This run uses the IHP SG13G2 PDK with a modified .lib file. The gates' delay, capacitance and power values were changed, so the results differ from those of the original IHP SG13G2. The other PDK files (.lef, .gds, wire RC) are unchanged.

<file path="src/rtl/seq_reduce_modp_if.sv">
// rtl/seq_reduce_modp_if.sv - operand/result handshake bundle for seq_reduce_modp
//
// Purpose: groups the input-product and output-residue handshakes of the
// modular reducer so the producer and consumer can be wired as one port.
//
// Signals:
//   in_data   2N  product to reduce (producer -> reducer)
//   in_valid  1   in_data is valid (producer -> reducer)
//   in_ready  1   reducer can accept (reducer -> producer)
//   out_data  N   canonical residue (reducer -> consumer)
//   out_valid 1   out_data is valid (reducer -> consumer)
//   out_ready 1   consumer accepts out_data (consumer -> reducer)
//   fold_cnt  2   folds taken for the current/last operand (debug)
//
// Modports: slave = reducer side, master = producer/consumer side.

interface seq_reduce_modp_if #(
  parameter int N = 255
);
  logic [2*N-1:0] in_data;
  logic           in_valid;
  logic           in_ready;
  logic [N-1:0]   out_data;
  logic           out_valid;
  logic           out_ready;
  logic [1:0]     fold_cnt;

  modport slave (
    input  in_data,
    input  in_valid,
    output in_ready,
    output out_data,
    output out_valid,
    input  out_ready,
    output fold_cnt
  );

  modport master (
    output in_data,
    output in_valid,
    input  in_ready,
    input  out_data,
    input  out_valid,
    output out_ready,
    input  fold_cnt
  );
endinterface

</file>
<file path="src/rtl/seq_reduce_modp.sv">
// rtl/seq_reduce_modp.sv - sequential reduction of a 2N-bit product modulo p = 2^N - C
//
// Purpose: accepts a double-width product, repeatedly folds the high half
// back into the low half using 2^N == C (mod p) until the high half is zero,
// then applies one conditional subtract of p to return a residue in [0, p-1].
//
// Ports:
//   clk  rising-edge clock
//   rst  synchronous reset, active-high
//   bus  seq_reduce_modp_if.slave: in_data/in_valid/in_ready product input,
//        out_data/out_valid/out_ready residue output, fold_cnt debug count

module seq_reduce_modp #(
  parameter int N = 255,
  parameter int C = 19
) (
  input  logic             clk,
  input  logic             rst,
  seq_reduce_modp_if.slave bus
);

  localparam logic [N-1:0]   P   = {N{1'b1}} - N'(C - 1);
  localparam logic [2*N-1:0] C_W = (2*N)'(C);

  typedef enum logic [1:0] {
    IDLE = 2'd0,
    FOLD = 2'd1,
    DONE = 2'd2
  } state_t;

  state_t         state_q;
  logic [2*N-1:0] acc_q;
  logic [N-1:0]   out_data_q;
  logic           out_valid_q;
  logic [1:0]     fold_cnt_q;

  logic [N-1:0]   hi;
  logic [N-1:0]   lo;
  logic [2*N-1:0] acc_d;
  logic [N-1:0]   out_data_d;

  assign hi = acc_q[2*N-1:N];
  assign lo = acc_q[N-1:0];

  // Fold at full 2N width: with C < 2^(N/2) the sum lo + C*hi cannot
  // overflow acc, so nothing is lost to truncation.
  assign acc_d = {{N{1'b0}}, lo} + C_W * {{N{1'b0}}, hi};

  // Once hi is zero, lo < 2^N < 2p, so a single subtract is canonical.
  assign out_data_d = (lo >= P) ? (lo - P) : lo;

  always_ff @(posedge clk) begin
    if (rst) begin
      state_q     <= IDLE;
      acc_q       <= '0;
      out_data_q  <= '0;
      out_valid_q <= 1'b0;
      fold_cnt_q  <= 2'd0;
    end else begin
      case (state_q)
        IDLE: begin
          if (bus.in_valid) begin
            acc_q      <= bus.in_data;
            fold_cnt_q <= 2'd0;
            state_q    <= FOLD;
          end
        end
        FOLD: begin
          if (hi != '0) begin
            acc_q      <= acc_d;
            fold_cnt_q <= fold_cnt_q + 2'd1;
          end else begin
            out_data_q  <= out_data_d;
            out_valid_q <= 1'b1;
            state_q     <= DONE;
          end
        end
        DONE: begin
          if (bus.out_ready) begin
            out_valid_q <= 1'b0;
            state_q     <= IDLE;
          end
        end
        default: begin
          out_valid_q <= 1'b0;
          state_q     <= IDLE;
        end
      endcase
    end
  end

  assign bus.in_ready  = (state_q == IDLE);
  assign bus.out_data  = out_data_q;
  assign bus.out_valid = out_valid_q;
  assign bus.fold_cnt  = fold_cnt_q;

endmodule

</file>
<file path="src/flat_wrapper.sv">
// flat-port wrapper written by rule: the top's interface ports become plain ports
module seq_reduce_modp_flat 
#(
  parameter int N = 255,
  parameter int C = 19
)
  (clk, rst, bus_in_data, bus_in_valid, bus_in_ready, bus_out_data, bus_out_valid, bus_out_ready, bus_fold_cnt);
  seq_reduce_modp_if #(.N(N)) bus_i ();
  input  logic clk;
  input  logic rst;
  input wire logic [$bits(bus_i.in_data)-1:0] bus_in_data;
  input wire logic [$bits(bus_i.in_valid)-1:0] bus_in_valid;
  output wire logic [$bits(bus_i.in_ready)-1:0] bus_in_ready;
  output wire logic [$bits(bus_i.out_data)-1:0] bus_out_data;
  output wire logic [$bits(bus_i.out_valid)-1:0] bus_out_valid;
  input wire logic [$bits(bus_i.out_ready)-1:0] bus_out_ready;
  output wire logic [$bits(bus_i.fold_cnt)-1:0] bus_fold_cnt;
  assign bus_i.in_data = bus_in_data;
  assign bus_i.in_valid = bus_in_valid;
  assign bus_in_ready = bus_i.in_ready;
  assign bus_out_data = bus_i.out_data;
  assign bus_out_valid = bus_i.out_valid;
  assign bus_i.out_ready = bus_out_ready;
  assign bus_fold_cnt = bus_i.fold_cnt;
  seq_reduce_modp #(.N(N), .C(C)) u_core (.clk(clk), .rst(rst), .bus(bus_i));
endmodule
</file>
<file path="config.mk">
export PLATFORM = ihp-sg13g2
export DESIGN_NAME = seq_reduce_modp_flat
export DESIGN_NICKNAME = d
export VERILOG_FILES = /design/src/rtl/seq_reduce_modp_if.sv /design/src/rtl/seq_reduce_modp.sv /design/src/flat_wrapper.sv
export SDC_FILE = /design/constraint.sdc
export NUM_CORES = 2
export LEC_CHECK = 0
export BUFFER_PORTS_ARGS = -buffer_cell sg13g2_buf_4
export CELL_PAD_IN_SITES_DETAIL_PLACEMENT = 2
export CELL_PAD_IN_SITES_GLOBAL_PLACEMENT = 2
export CORE_MARGIN = 30
export CORE_UTILIZATION = 41
export DETAILED_ROUTE_END_ITERATION = 6
export GPL_ROUTABILITY_DRIVEN = 0
export LIB_FILES = /design/modified/sg13g2_stdcell_typ_1p20V_25C.lib
export PLACE_DENSITY = 0.95
export SLEW_MARGIN = 30
export SYNTH_ARGS = -nofsm -noshare
export SYNTH_HDL_FRONTEND = slang
export SYNTH_SLANG_ARGS = --single-unit
</file>
<file path="constraint.sdc">
create_clock -name clk -period 17.28 [get_ports clk]
set_input_delay 0.864 -clock clk [delete_from_list [all_inputs] [get_ports clk]]
set_output_delay 0.864 -clock clk [all_outputs]
set_load 0.02 [all_outputs]
</file>
<file path="ihp-sg13g2_excerpts/config.mk">
# From ihp-sg13g2/config.mk (excerpt)
# The design's config.mk overrides what is set with ?=.
export DONT_USE_CELLS += \
sg13g2_lgcp_1 \
sg13g2_sighold \
sg13g2_slgcp_1 \
sg13g2_dfrbp_2
export IO_PLACER_V ?= Metal2
export IO_PLACER_H ?= Metal3
export MIN_ROUTING_LAYER    ?= Metal2
export MAX_ROUTING_LAYER    ?= Metal5
</file>
<file path="ihp-sg13g2_excerpts/tech.lef">
# From ihp-sg13g2/lef/sg13g2_tech.lef (excerpt)
LAYER Metal1
  TYPE ROUTING ;
  DIRECTION HORIZONTAL ;
  PITCH 0.42 ;
  WIDTH 0.16 ;
END Metal1
LAYER Metal2
  TYPE ROUTING ;
  DIRECTION VERTICAL ;
  PITCH 0.48 ;
  WIDTH 0.20 ;
END Metal2
LAYER Metal3
  TYPE ROUTING ;
  DIRECTION HORIZONTAL ;
  PITCH 0.42 ;
  WIDTH 0.20 ;
END Metal3
LAYER Metal4
  TYPE ROUTING ;
  DIRECTION VERTICAL ;
  PITCH 0.48 ;
  WIDTH 0.20 ;
END Metal4
LAYER Metal5
  TYPE ROUTING ;
  DIRECTION HORIZONTAL ;
  PITCH 0.42 ;
  WIDTH 0.20 ;
END Metal5
# From ihp-sg13g2/lef/sg13g2_stdcell.lef (excerpt)
SITE CoreSite
  CLASS CORE ;
  SIZE 0.48 BY 3.78 ;
END CoreSite
</file>
<file path="ihp-sg13g2_excerpts/setRC.tcl">
# From ihp-sg13g2/setRC.tcl (excerpt)
# Resistance in kohm and capacitance in pF, per um of wire. Final timing uses extracted values instead.
set_layer_rc -layer Metal2 -resistance 2.53519E-03 -capacitance 1.69121E-04
set_layer_rc -layer Metal3 -resistance 1.54329E-03 -capacitance 1.82832E-04
set_layer_rc -layer Metal4 -resistance 6.31424E-04 -capacitance 1.66454E-04
set_layer_rc -layer Metal5 -resistance 6.84051E-04 -capacitance 8.57431E-05
set_wire_rc -signal -resistance 2.07259E-03 -capacitance 1.73072E-04
set_wire_rc -clock -resistance 2.48603E-03 -capacitance 1.44812E-04
</file>
<file path="ihp-sg13g2_excerpts/modified/cells.lib">
/* Modified .lib (not the original IHP SG13G2 values) */
/* Excerpt of the modified library that the flow read. Cells: for some kinds of gate, the type with
   the most total area after synthesis. Some cells of the worst setup path after synthesis are
   included. Delay tables are given for some arcs of that path, cut to the rows and columns near its
   slews and loads. Where several tables fit an arc's edges, the slowest sets its delay; tables that
   set no delay on this path are left out. The other tables are samples, cut to their first index
   points. Other cells, attributes and tables are omitted. */
/* /design/modified/sg13g2_stdcell_typ_1p20V_25C.lib (modified) */
library (sg13g2_stdcell_typ_1p20V_25C) {
  delay_model : table_lookup;
  capacitive_load_unit (1,pf);
  leakage_power_unit : "1pW";
  time_unit : "1ns";
  voltage_unit : "1V";
  input_threshold_pct_fall : 50;
  input_threshold_pct_rise : 50;
  nom_voltage : 1.2;
  output_threshold_pct_fall : 50;
  output_threshold_pct_rise : 50;
  slew_lower_threshold_pct_fall : 20;
  slew_lower_threshold_pct_rise : 20;
  slew_upper_threshold_pct_fall : 80;
  slew_upper_threshold_pct_rise : 80;
  power_lut_template (POWER_7x7ds1) {
    variable_1 : input_transition_time;
    variable_2 : total_output_net_capacitance;
  }
  lu_table_template (TIMING_DELAY_7x7ds1) {
    variable_1 : input_net_transition;
    variable_2 : total_output_net_capacitance;
  }
  power_lut_template (passive_POWER_7x1ds1) {
    variable_1 : input_transition_time;
  }
  cell (sg13g2_a21oi_1) {
    area : 9.072;
    cell_leakage_power : 43.5013;
    pin (Y) {
      direction : "output";
      function : "!((A1*A2)+B1)";
      internal_power () {
        related_pin : "B1";
        rise_power (POWER_7x7ds1) {
          index_1 ("0.0186, 0.0966, 0.174");
          index_2 ("0.001, 0.0234, 0.039");
          values ( \
            "0.00138901, 0.00166615, 0.00164058", \
            "0.00135219, 0.00151201, 0.00154175", \
            "0.00144758, 0.00146459, 0.00150145" \
          );
        }
      }
    }
    pin (A1) {
      direction : "input";
      capacitance : 0.00337559;
    }
    pin (A2) {
      direction : "input";
      capacitance : 0.00341543;
    }
    pin (B1) {
      direction : "input";
      capacitance : 0.00322368;
    }
  }
  cell (sg13g2_a21oi_2) {
    area : 14.5152;
    pin (Y) {
      direction : "output";
      function : "!((A1*A2)+B1)";
      timing () {
        related_pin : "A2";
        timing_sense : negative_unate;
        timing_type : combinational;
        cell_fall (TIMING_DELAY_7x7ds1) {
          index_1 ("0.0186, 0.0966, 0.174, 0.3294, 0.6408");
          index_2 ("0.001, 0.0468, 0.078");
          values ( \
            "0.0427614, 0.144821, 0.212168", \
            "0.0721355, 0.184078, 0.251959", \
            "0.0909684, 0.217959, 0.288649", \
            "0.116855, 0.273913, 0.352804", \
            "0.151313, 0.361313, 0.457808" \
          );
        }
      }
    }
    pin (A1) {
      direction : "input";
      capacitance : 0.0065106;
    }
    pin (A2) {
      direction : "input";
      capacitance : 0.00680991;
    }
    pin (B1) {
      direction : "input";
      capacitance : 0.00631692;
    }
  }
  cell (sg13g2_and2_1) {
    area : 9.072;
    cell_leakage_power : 100.455;
    pin (X) {
      direction : "output";
      function : "(A*B)";
    }
    pin (A) {
      direction : "input";
      capacitance : 0.00363586;
    }
    pin (B) {
      direction : "input";
      capacitance : 0.00362665;
    }
  }
  cell (sg13g2_and3_1) {
    area : 12.7008;
    pin (X) {
      direction : "output";
      function : "(A*B*C)";
      timing () {
        related_pin : "C";
        timing_sense : positive_unate;
        timing_type : combinational;
        cell_rise (TIMING_DELAY_7x7ds1) {
          index_1 ("0.0966, 0.174, 0.3294");
          index_2 ("0.001, 0.0234");
          values ( \
            "0.24156, 0.38066", \
            "0.279586, 0.421354", \
            "0.337598, 0.484835" \
          );
        }
      }
    }
    pin (A) {
      direction : "input";
      capacitance : 0.00362608;
    }
    pin (B) {
      direction : "input";
      capacitance : 0.00359561;
    }
    pin (C) {
      direction : "input";
      capacitance : 0.00360715;
    }
  }
  cell (sg13g2_buf_1) {
    area : 7.2576;
    cell_leakage_power : 46.3331;
    pin (X) {
      direction : "output";
      function : "A";
    }
    pin (A) {
      direction : "input";
      capacitance : 0.00233129;
    }
  }
  cell (sg13g2_buf_16) {
    area : 45.36;
    pin (X) {
      direction : "output";
      function : "A";
      timing () {
        related_pin : "A";
        timing_sense : positive_unate;
        timing_type : combinational;
        cell_rise (TIMING_DELAY_7x7ds1) {
          index_1 ("0.0186, 0.0966, 0.174");
          index_2 ("0.001, 0.3744");
          values ( \
            "0.0783574, 0.181919", \
            "0.131054, 0.236286", \
            "0.165236, 0.273291" \
          );
        }
      }
    }
    pin (A) {
      direction : "input";
      capacitance : 0.0175614;
    }
  }
  cell (sg13g2_dfrbpq_1) {
    area : 48.9888;
    cell_leakage_power : 352.256;
    pin (Q) {
      direction : "output";
      function : "IQ";
      timing () {
        related_pin : "CLK";
        timing_sense : non_unate;
        timing_type : rising_edge;
        cell_rise (TIMING_DELAY_7x7ds1) {
          index_1 ("0.0186, 0.0966");
          index_2 ("0.001, 0.0234");
          values ( \
            "0.154749, 0.21934", \
            "0.191944, 0.257105" \
          );
        }
      }
    }
    pin (CLK) {
      direction : "input";
      capacitance : 0.00379446;
      internal_power () {
        rise_power (passive_POWER_7x1ds1) {
          index_1 ("0.0186, 0.0966");
          values ( \
            "0.0109363, 0.0105539" \
          );
        }
      }
    }
    pin (D) {
      direction : "input";
      capacitance : 0.00194488;
    }
    pin (RESET_B) {
      direction : "input";
      capacitance : 0.00696872;
    }
    ff (IQ,IQN) {
      clear : "RESET_B'";
      clocked_on : "CLK";
      next_state : "D";
    }
  }
  cell (sg13g2_inv_1) {
    area : 5.4432;
    cell_leakage_power : 28.9815;
    pin (Y) {
      direction : "output";
      function : "!(A)";
      timing () {
        related_pin : "A";
        timing_sense : negative_unate;
        timing_type : combinational;
        cell_rise (TIMING_DELAY_7x7ds1) {
          index_1 ("0.0186, 0.0966, 0.174");
          index_2 ("0.001, 0.0234, 0.039");
          values ( \
            "0.0277623, 0.114611, 0.172985", \
            "0.0537751, 0.171962, 0.232662", \
            "0.0667701, 0.217391, 0.28517" \
          );
        }
      }
    }
    pin (A) {
      direction : "input";
      capacitance : 0.00352696;
    }
  }
  cell (sg13g2_mux2_1) {
    area : 18.144;
    cell_leakage_power : 133.023;
    pin (X) {
      direction : "output";
      function : "(!S*A0)+(S*A1)";
      timing () {
        related_pin : "A0";
        timing_sense : positive_unate;
        timing_type : combinational;
        cell_rise (TIMING_DELAY_7x7ds1) {
          index_1 ("0.0186, 0.0966, 0.174");
          index_2 ("0.001, 0.0234");
          values ( \
            "0.0855388, 0.162", \
            "0.12399, 0.200812", \
            "0.150155, 0.227944" \
          );
        }
      }
    }
    pin (A0) {
      direction : "input";
      capacitance : 0.00344788;
    }
    pin (A1) {
      direction : "input";
      capacitance : 0.00357692;
    }
    pin (S) {
      direction : "input";
      capacitance : 0.00626238;
    }
  }
  cell (sg13g2_nand2_1) {
    area : 7.2576;
    cell_leakage_power : 60.1217;
    pin (Y) {
      direction : "output";
      function : "!(A*B)";
    }
    pin (A) {
      direction : "input";
      capacitance : 0.00343426;
    }
    pin (B) {
      direction : "input";
      capacitance : 0.00354396;
    }
  }
  cell (sg13g2_nand4_1) {
    area : 10.8864;
    pin (Y) {
      direction : "output";
      function : "!(A*B*C*D)";
      timing () {
        related_pin : "D";
        timing_sense : negative_unate;
        timing_type : combinational;
        cell_fall (TIMING_DELAY_7x7ds1) {
          index_1 ("0.174, 0.3294, 0.6408, 1.263");
          index_2 ("0.001, 0.0234, 0.039");
          values ( \
            "0.24035, 0.595528, 0.83008", \
            "0.289731, 0.672628, 0.913077", \
            "0.356505, 0.802516, 1.05944", \
            "0.434574, 1.00993, 1.30277" \
          );
        }
      }
    }
    pin (A) {
      direction : "input";
      capacitance : 0.00341653;
    }
    pin (B) {
      direction : "input";
      capacitance : 0.0035823;
    }
    pin (C) {
      direction : "input";
      capacitance : 0.00360459;
    }
    pin (D) {
      direction : "input";
      capacitance : 0.00356921;
    }
  }
  cell (sg13g2_nor2_1) {
    area : 7.2576;
    cell_leakage_power : 43.9495;
    pin (Y) {
      direction : "output";
      function : "!(A+B)";
    }
    pin (A) {
      direction : "input";
      capacitance : 0.00392248;
    }
    pin (B) {
      direction : "input";
      capacitance : 0.00376559;
    }
  }
  cell (sg13g2_nor2b_2) {
    area : 12.7008;
    pin (Y) {
      direction : "output";
      function : "!(A+!B_N)";
      timing () {
        related_pin : "A";
        timing_sense : negative_unate;
        timing_type : combinational;
        cell_rise (TIMING_DELAY_7x7ds1) {
          index_1 ("0.174, 0.3294, 0.6408, 1.263");
          index_2 ("0.001, 0.0468, 0.078");
          values ( \
            "0.110449, 0.422121, 0.586089", \
            "0.136311, 0.525659, 0.706751", \
            "0.169657, 0.681935, 0.905658", \
            "0.212244, 0.895426, 1.1857" \
          );
        }
      }
    }
    pin (A) {
      direction : "input";
      capacitance : 0.00731643;
    }
    pin (B_N) {
      direction : "input";
      capacitance : 0.00345781;
    }
  }
  cell (sg13g2_o21ai_1) {
    area : 9.072;
    cell_leakage_power : 65.8528;
    pin (Y) {
      direction : "output";
      function : "!((A1+A2)*B1)";
      timing () {
        related_pin : "A2";
        timing_sense : negative_unate;
        timing_type : combinational;
        cell_rise (TIMING_DELAY_7x7ds1) {
          index_1 ("0.0186, 0.0966");
          index_2 ("0.001, 0.0234");
          values ( \
            "0.0760289, 0.281273", \
            "0.114267, 0.32759" \
          );
        }
      }
    }
    pin (A1) {
      direction : "input";
      capacitance : 0.00424815;
    }
    pin (A2) {
      direction : "input";
      capacitance : 0.00420916;
    }
    pin (B1) {
      direction : "input";
      capacitance : 0.00404413;
    }
  }
  cell (sg13g2_or2_1) {
    area : 9.072;
    cell_leakage_power : 45.958;
    pin (X) {
      direction : "output";
      function : "(A+B)";
      timing () {
        related_pin : "A";
        timing_sense : positive_unate;
        timing_type : combinational;
        cell_rise (TIMING_DELAY_7x7ds1) {
          index_1 ("0.0186, 0.0966, 0.174");
          index_2 ("0.001, 0.0234");
          values ( \
            "0.0648217, 0.140692", \
            "0.10756, 0.184032", \
            "0.135122, 0.212594" \
          );
        }
      }
    }
    pin (A) {
      direction : "input";
      capacitance : 0.00365375;
    }
    pin (B) {
      direction : "input";
      capacitance : 0.00339974;
    }
  }
  cell (sg13g2_tiehi) {
    area : 7.2576;
    cell_leakage_power : 31.3557;
    pin (L_HI) {
      direction : "output";
      function : "1";
    }
  }
  cell (sg13g2_xnor2_1) {
    area : 14.5152;
    cell_leakage_power : 93.4882;
    pin (Y) {
      direction : "output";
      function : "!(A^B)";
      timing () {
        related_pin : "B";
        timing_sense : positive_unate;
        timing_type : combinational;
        when : "A";
        cell_rise (TIMING_DELAY_7x7ds1) {
          index_1 ("0.0186, 0.0966, 0.174");
          index_2 ("0.001, 0.0234");
          values ( \
            "0.121849, 0.241464", \
            "0.179592, 0.301905", \
            "0.217805, 0.341718" \
          );
        }
      }
      timing () {
        related_pin : "B";
        timing_sense : non_unate;
        timing_type : combinational;
        cell_rise (TIMING_DELAY_7x7ds1) {
          index_1 ("0.0186, 0.0966, 0.174");
          index_2 ("0.001, 0.0234");
          values ( \
            "0.0843806, 0.322576", \
            "0.135036, 0.387039", \
            "0.166805, 0.44839" \
          );
        }
      }
      internal_power () {
        related_pin : "B";
        rise_power (POWER_7x7ds1) {
          index_1 ("0.0186, 0.0966");
          index_2 ("0.001, 0.0234, 0.039");
          values ( \
            "0.00739783, 0.00736709, 0.00719925", \
            "0.00708425, 0.00723086, 0.00719523" \
          );
        }
      }
    }
    pin (A) {
      direction : "input";
      capacitance : 0.00787051;
    }
    pin (B) {
      direction : "input";
      capacitance : 0.00712363;
    }
  }
}
</file>
The following results are with the modified .lib, not the original.
# Cells and area after synthesis, for the excerpt's cell types
synth_cell_usage:
  columns: ["cell_type", "count", "area_um2"]
  rows:
  - ["dfrbpq_1", 770, 37721.4]
  - ["xnor2_1", 1066, 15473.2]
  - ["a21oi_1", 1354, 12283.5]
  - ["buf_1", 1453, 10545.3]
  - ["nand2_1", 1362, 9884.9]
  - ["o21ai_1", 1062, 9634.5]
  - ["nor2_1", 1067, 7743.9]
  - ["mux2_1", 196, 3556.2]
  - ["and2_1", 344, 3120.8]
  - ["inv_1", 438, 2384.1]
  - ["or2_1", 262, 2376.9]
  - ["nand4_1", 173, 1883.3]
  - ["and3_1", 64, 812.9]
  - ["buf_16", 3, 136.1]
  - ["a21oi_2", 5, 72.6]
  - ["nor2b_2", 2, 25.4]
  - ["tiehi", 1, 7.3]
  - ["other types (21)", 3458, 37888.6]
  - ["total", 13080, 155550.6]

# Worst setup path after synthesis, arc by arc
# OpenSTA, ideal clock, no wires.
synth_path_start:
  path_type: "reg2reg"
  launch_clk_at_ns: 0.0000
synth_path_arcs:
  columns: ["cell_type", "arc", "edges", "in_slew_ns", "fanout", "load_cap_pF", "cell_delay_ns"]
  rows:
  - ["dfrbpq_1", "CLK->Q", "rise->rise", 0.0000, 1, 0.0179, 0.1944]
  - ["buf_16", "A->X", "rise->rise", 0.0810, 8, 0.0361, 0.1304]
  - ["xnor2_1", "B->Y", "rise->rise", 0.0361, 1, 0.0072, 0.1678]
  - ["xnor2_1", "B->Y", "rise->rise", 0.1628, 3, 0.0206, 0.4043]
  - ["xnor2_1", "A->Y", "rise->rise", 0.3742, 6, 0.0264, 0.5831]
  - ["xnor2_1", "A->Y", "rise->rise", 0.4953, 5, 0.0225, 0.5904]
  - ["nand4_1", "D->Y", "rise->fall", 0.4780, 3, 0.0145, 0.5711]
  - ["nor4_2", "B->Y", "fall->rise", 0.4826, 2, 0.0076, 0.4130]
  - ["nand4_1", "A->Y", "rise->fall", 0.2976, 2, 0.0111, 0.4278]
  - ["nor2b_2", "A->Y", "fall->rise", 0.3860, 2, 0.0074, 0.1998]
  - ["and3_1", "C->X", "rise->rise", 0.1789, 1, 0.0033, 0.2959]
  - ["a221oi_1", "C1->Y", "rise->fall", 0.0715, 1, 0.0036, 0.0525]
  - ["(+3 left out)", null, null, null, null, null, null]
  - ["a221oi_1", "B2->Y", "rise->fall", 0.0608, 1, 0.0036, 0.0818]
  - ["buf_4", "A->X", "fall->fall", 0.1037, 3, 0.0112, 0.1530]
  - ["o21ai_1", "A2->Y", "fall->rise", 0.0375, 3, 0.0177, 0.2396]
  - ["a21oi_2", "A2->Y", "rise->fall", 0.2702, 3, 0.0161, 0.1550]
  - ["o21ai_1", "A1->Y", "fall->rise", 0.1106, 2, 0.0114, 0.2258]
  - ["a21o_2", "A1->X", "rise->rise", 0.1968, 1, 0.0090, 0.1796]
  - ["buf_8", "A->X", "rise->rise", 0.0441, 3, 0.0174, 0.1046]
  - ["a21oi_2", "A2->Y", "rise->fall", 0.0328, 2, 0.0112, 0.0713]
  - ["o21ai_1", "A1->Y", "fall->rise", 0.0823, 2, 0.0108, 0.2078]
  - ["a221oi_1", "B2->Y", "rise->fall", 0.2049, 1, 0.0071, 0.1456]
  - ["xnor2_1", "B->Y", "fall->fall", 0.1228, 1, 0.0033, 0.2160]
  - ["a221oi_1", "A2->Y", "fall->rise", 0.1662, 1, 0.0019, 0.1846]
synth_path_end:
  arrival_ns: 6.4575
  t_required_ns: 17.1380
  path_slack_ns: 10.6805

The following results are with the modified .lib, not the original.
==> metrics.md <==
| Metric | Value |
|---|---|
| Simple-Gate Fraction of Synth Area | `0.301` |
| Grt Metal3 use | `0.265` |
| TNS Setup | `0 ns` |
| Max_slew headroom | `0.351` |
| Routed WL per cell | `roughly 47 um` |
| Metal2 usage | `0.430` |
| Die Y | `just under 700 um` |
| Setup crit end kind | `flip-flop` |
| Synth Instances | `roughly 13k` |
| Largest family of logic cells by synthesized area | `simple AND/OR/NAND/NOR gates` |
| Number of global-route vias before repair | `103k` |
| Drt total wl | `about 670000 um` |
| GR Overflow Total | `0` |
| DRC violations left | `0` |
| Sequential fraction of the synthesis area | `0.243` |
| Top post-synthesis cells by count | `buf_1 (1453), nand2_1 (1362), a21oi_1 (1354)` |
| R2R depth | `23` |
| Final worst slack | `roughly 5.6 ns` |
| Clock latency on the worst-skew pair | `about 0.64 ns` |
| Post-cts hold buffer count | `0` |
| Count leader, synth | `buf_1` |
| Clk sink count | `between 700 and 800` |
| Total core area | `377000 um^2` |
| Number of library cell types mapped by synthesis | `38` |
| Area Growth Syn to Fin | `11.4%` |
| Sequential share of power | `0.380` |
| H-tree depth | `4` |
| Combinational cell fraction of total power | `0.368` |
| RSZ-0062 raised after global routing | `no` |
| Setup WS pre-CTS | `about 6.5 ns` |
| Post-Syn Area per Cell | `11.9 um^2` |
| Num ports | `a little under 800` |
| Max-fanout violation count | `1` |
| Metal3 wire len | `between 200000 and 300000 um` |
| Lkg Pwr | `between 7 and 8 uW` |
| Clock power frac | `0.252` |
| Slew Limit Fails | `0` |
| Initial DRC Count | `9989` |
| Setup Viol. Count Final | `0` |
| DRT Pass-1 Iters | `5` |
| Final hold violation count | `0` |
| Layout cell share with drive strength beyond 1 | `0.0659` |
| Die width | `roughly 680 um` |
| GR Util All Layers | `0.181` |
| Dpl cell area | `167000 um^2` |
| Status | `finished with violations` |
| Slew @ Worst Pin | `1.63 ns` |
| Internal | `~4300 uW` |
| Peak supply drop | `between 3000 and 4000 uV` |
| Rows | `~160` |
| Fin area | `between 150000 and 200000 um^2` |
| First-pass GRT wire length | `roughly 940000 um` |
| F_max | `approximately 86 MHz` |
| Fillers | `around 26k` |
| Switching part of the total | `0.401` |
| Compound-Gate Fraction of Synth Area | `0.211` |
| # port buffers | `772` |
| Synth Flop Type | `dfrbpq_1` |
| WHS Path Cells | `2` |
| Die ar. | `around 460000 um^2` |
| Failing checks | `fanout limit` |
| Most used routing layer | `Metal2` |
| Critical Path AT | `about 12 ns` |
| Final nets | `between 10k and 15k` |
| Power Total | `approximately 7200 uW` |
| Antenna-violating nets left | `0` |
| Clk root buf | `buf_16` |
| Metal4 Use GR | `0.0488` |
| CTS tree | `built` |
| N_taps | `0` |
| Final Cycle Share | `0.677` |
| Post-synth top area cell | `dfrbpq_1` |
| Via count | `106k` |
| Netlist Area Pre-Place | `~160000 um^2` |
| Clock-pin transition on the worst setup and hold timing paths | `around 0.050 ns` |
| Number of synthesized register bits | `770` |
| Synthesized-area fraction occupied by xor and xnor cells | `0.129` |
| Vias/cell | `around 7.5` |
| Post-CTS Setup Inserts | `0` |
| CTS resizes | `0` |
| Clk_skew | `between 0.04 and 0.05 ns` |
| Max FO, Critical Path | `8` |
| Maximum number of pins on one net before global-route repair | `17` |
| Clock buffer depth | `3` |
| Worst min-delay path class | `flip-flop to flip-flop` |
| Hpwl dp | `530000 um` |
| Inserted Clock Buffers | `~110` |
| Initial Utilization | `0.413` |
| Critical path type | `flip-flop to flip-flop` |
| Top post-synthesis cells by area | `dfrbpq_1 (24%), xnor2_1 (9.9%), a21oi_1 (7.9%)` |
| Final Critical Period | `~12 ns` |
| Req. time, crit path | `roughly 18 ns` |
| Mux share of post-synthesis cell area | `0.0229` |
| DR WL Metal4 | `a little over 80000 um` |
| Share of the synthesized area in the top cell type | `0.243` |
| Synth warn | `1` |
| Worst setup SP type | `flip-flop` |
| MaxCap Viol Count | `0` |
| NetSw | `roughly 2900 uW` |
| Power Density | `roughly 41 nW/um^2` |
| Wl on Metal2 | `around 310000 um` |
| Initial antenna violation count | `15` |
==> final timing paths <==
kind                      startpoint                      end  slack, ns
min reg2reg  u_core.bus.out_data[10]  u_core.bus.out_data[10]       0.35
min          u_core.bus.out_data[10]  u_core.bus.out_data[10]       0.35
max                u_core.acc_q[313]        u_core.acc_q[252]       5.59
max reg2reg        u_core.acc_q[313]        u_core.acc_q[252]       5.59
==> cell families after synthesis <==
group,after synthesis
flops,770
xor+xnor,1386
mux,196
buf+inv,2027
compound gates,3255
other cells,1
simple gates,5445
==> metrics by stage <==
step            util  instances  hold WS (ns)
2_1_floorplan      -      13849         0.378
5_1_grt        0.460      14148         0.265
3_3_place_gp   0.444      14014         0.336
6_report       0.460      14154         0.353
3_5_place_dp   0.444      14017         0.345
4_1_cts        0.460      14147         0.225
==> placed cells by master, fill, tap and decap left out, types with 262 or more instances in the layout <==
cell type,instances
buf_4,774
inv_1,438
xnor2_1,1066
tiehi,770
xor2_1,320
a21oi_1,1354
dfrbpq_1,770
nor2_1,1067
o21ai_1,1062
nand2_1,1362
nand3_1,717
nor2b_1,376
a21o_1,305
or2_1,262
nand2b_1,415
a221oi_1,344
nor3_1,328
buf_1,982
and2_1,344
==> worst max-delay path, cell delays in order (launching register included) <==
cell	delay (ns)
dfrbpq_1	0.21
buf_1	0.33
buf_1	0.38
xnor2_1	0.34
xnor2_1	0.59
xor2_1	0.71
xnor2_1	0.75
nand2_1	0.86
nor3_2	0.38
inv_1	0.28
nor4_1	0.75
nand3_1	0.43
o21ai_1	1.07
a21oi_1	0.55
o21ai_1	0.72
nand4_1	0.66
nand4_1	0.66
nand3_1	0.32
and3_1	0.31
o21ai_1	0.35
a221oi_1	0.27
mux2_1	0.22
nor2_1	0.08
nor4_1	0.28
==> area by class of cell <==
cell class                      instances  area (um^2)  share of cell area
Tie cell                              770         5590              0.0322
Timing Repair Buffer                 1757        18400               0.106
Inverter                              438         2380              0.0138
Antenna cell                            7         38.1            0.000220
Multi-Input combinational cell      10282       103000               0.596
Sequential cell                       770        37700               0.218
Clock inverter                          1         18.1            0.000105
Clock buffer                          129         5850              0.0338
==> state kept, by name, indices dropped and copies added (netlist names) <==
name,flops
u_core.bus.out_valid,1
u_core.bus.out_data,255
u_core.bus.fold_cnt,2
u_core.state_q,2
u_core.acc_q,510
==> power groups by stage <==
stage | Clock [uW] | Sequential [uW] | Combinational [uW]
after floorplan | 0 | 2550 | 1850
after global placement | 0 | 2730 | 2310
after detailed placement | 0 | 2740 | 2460
after CTS | 1790 | 2720 | 2540
after global routing | 1860 | 2730 | 2790
final | 1810 | 2720 | 2640
==> metal layers <==
| metal | vias up | part of all wire |
|---|---|---|
| Metal1 | 46006 | - |
| Metal3 | 6878 | 0.41 |
| Metal4 | 264 | 0.12 |
| Metal5 | - | 0.0045 |
| Metal2 | 52552 | 0.46 |
Power figures use the tool's default switching activity.
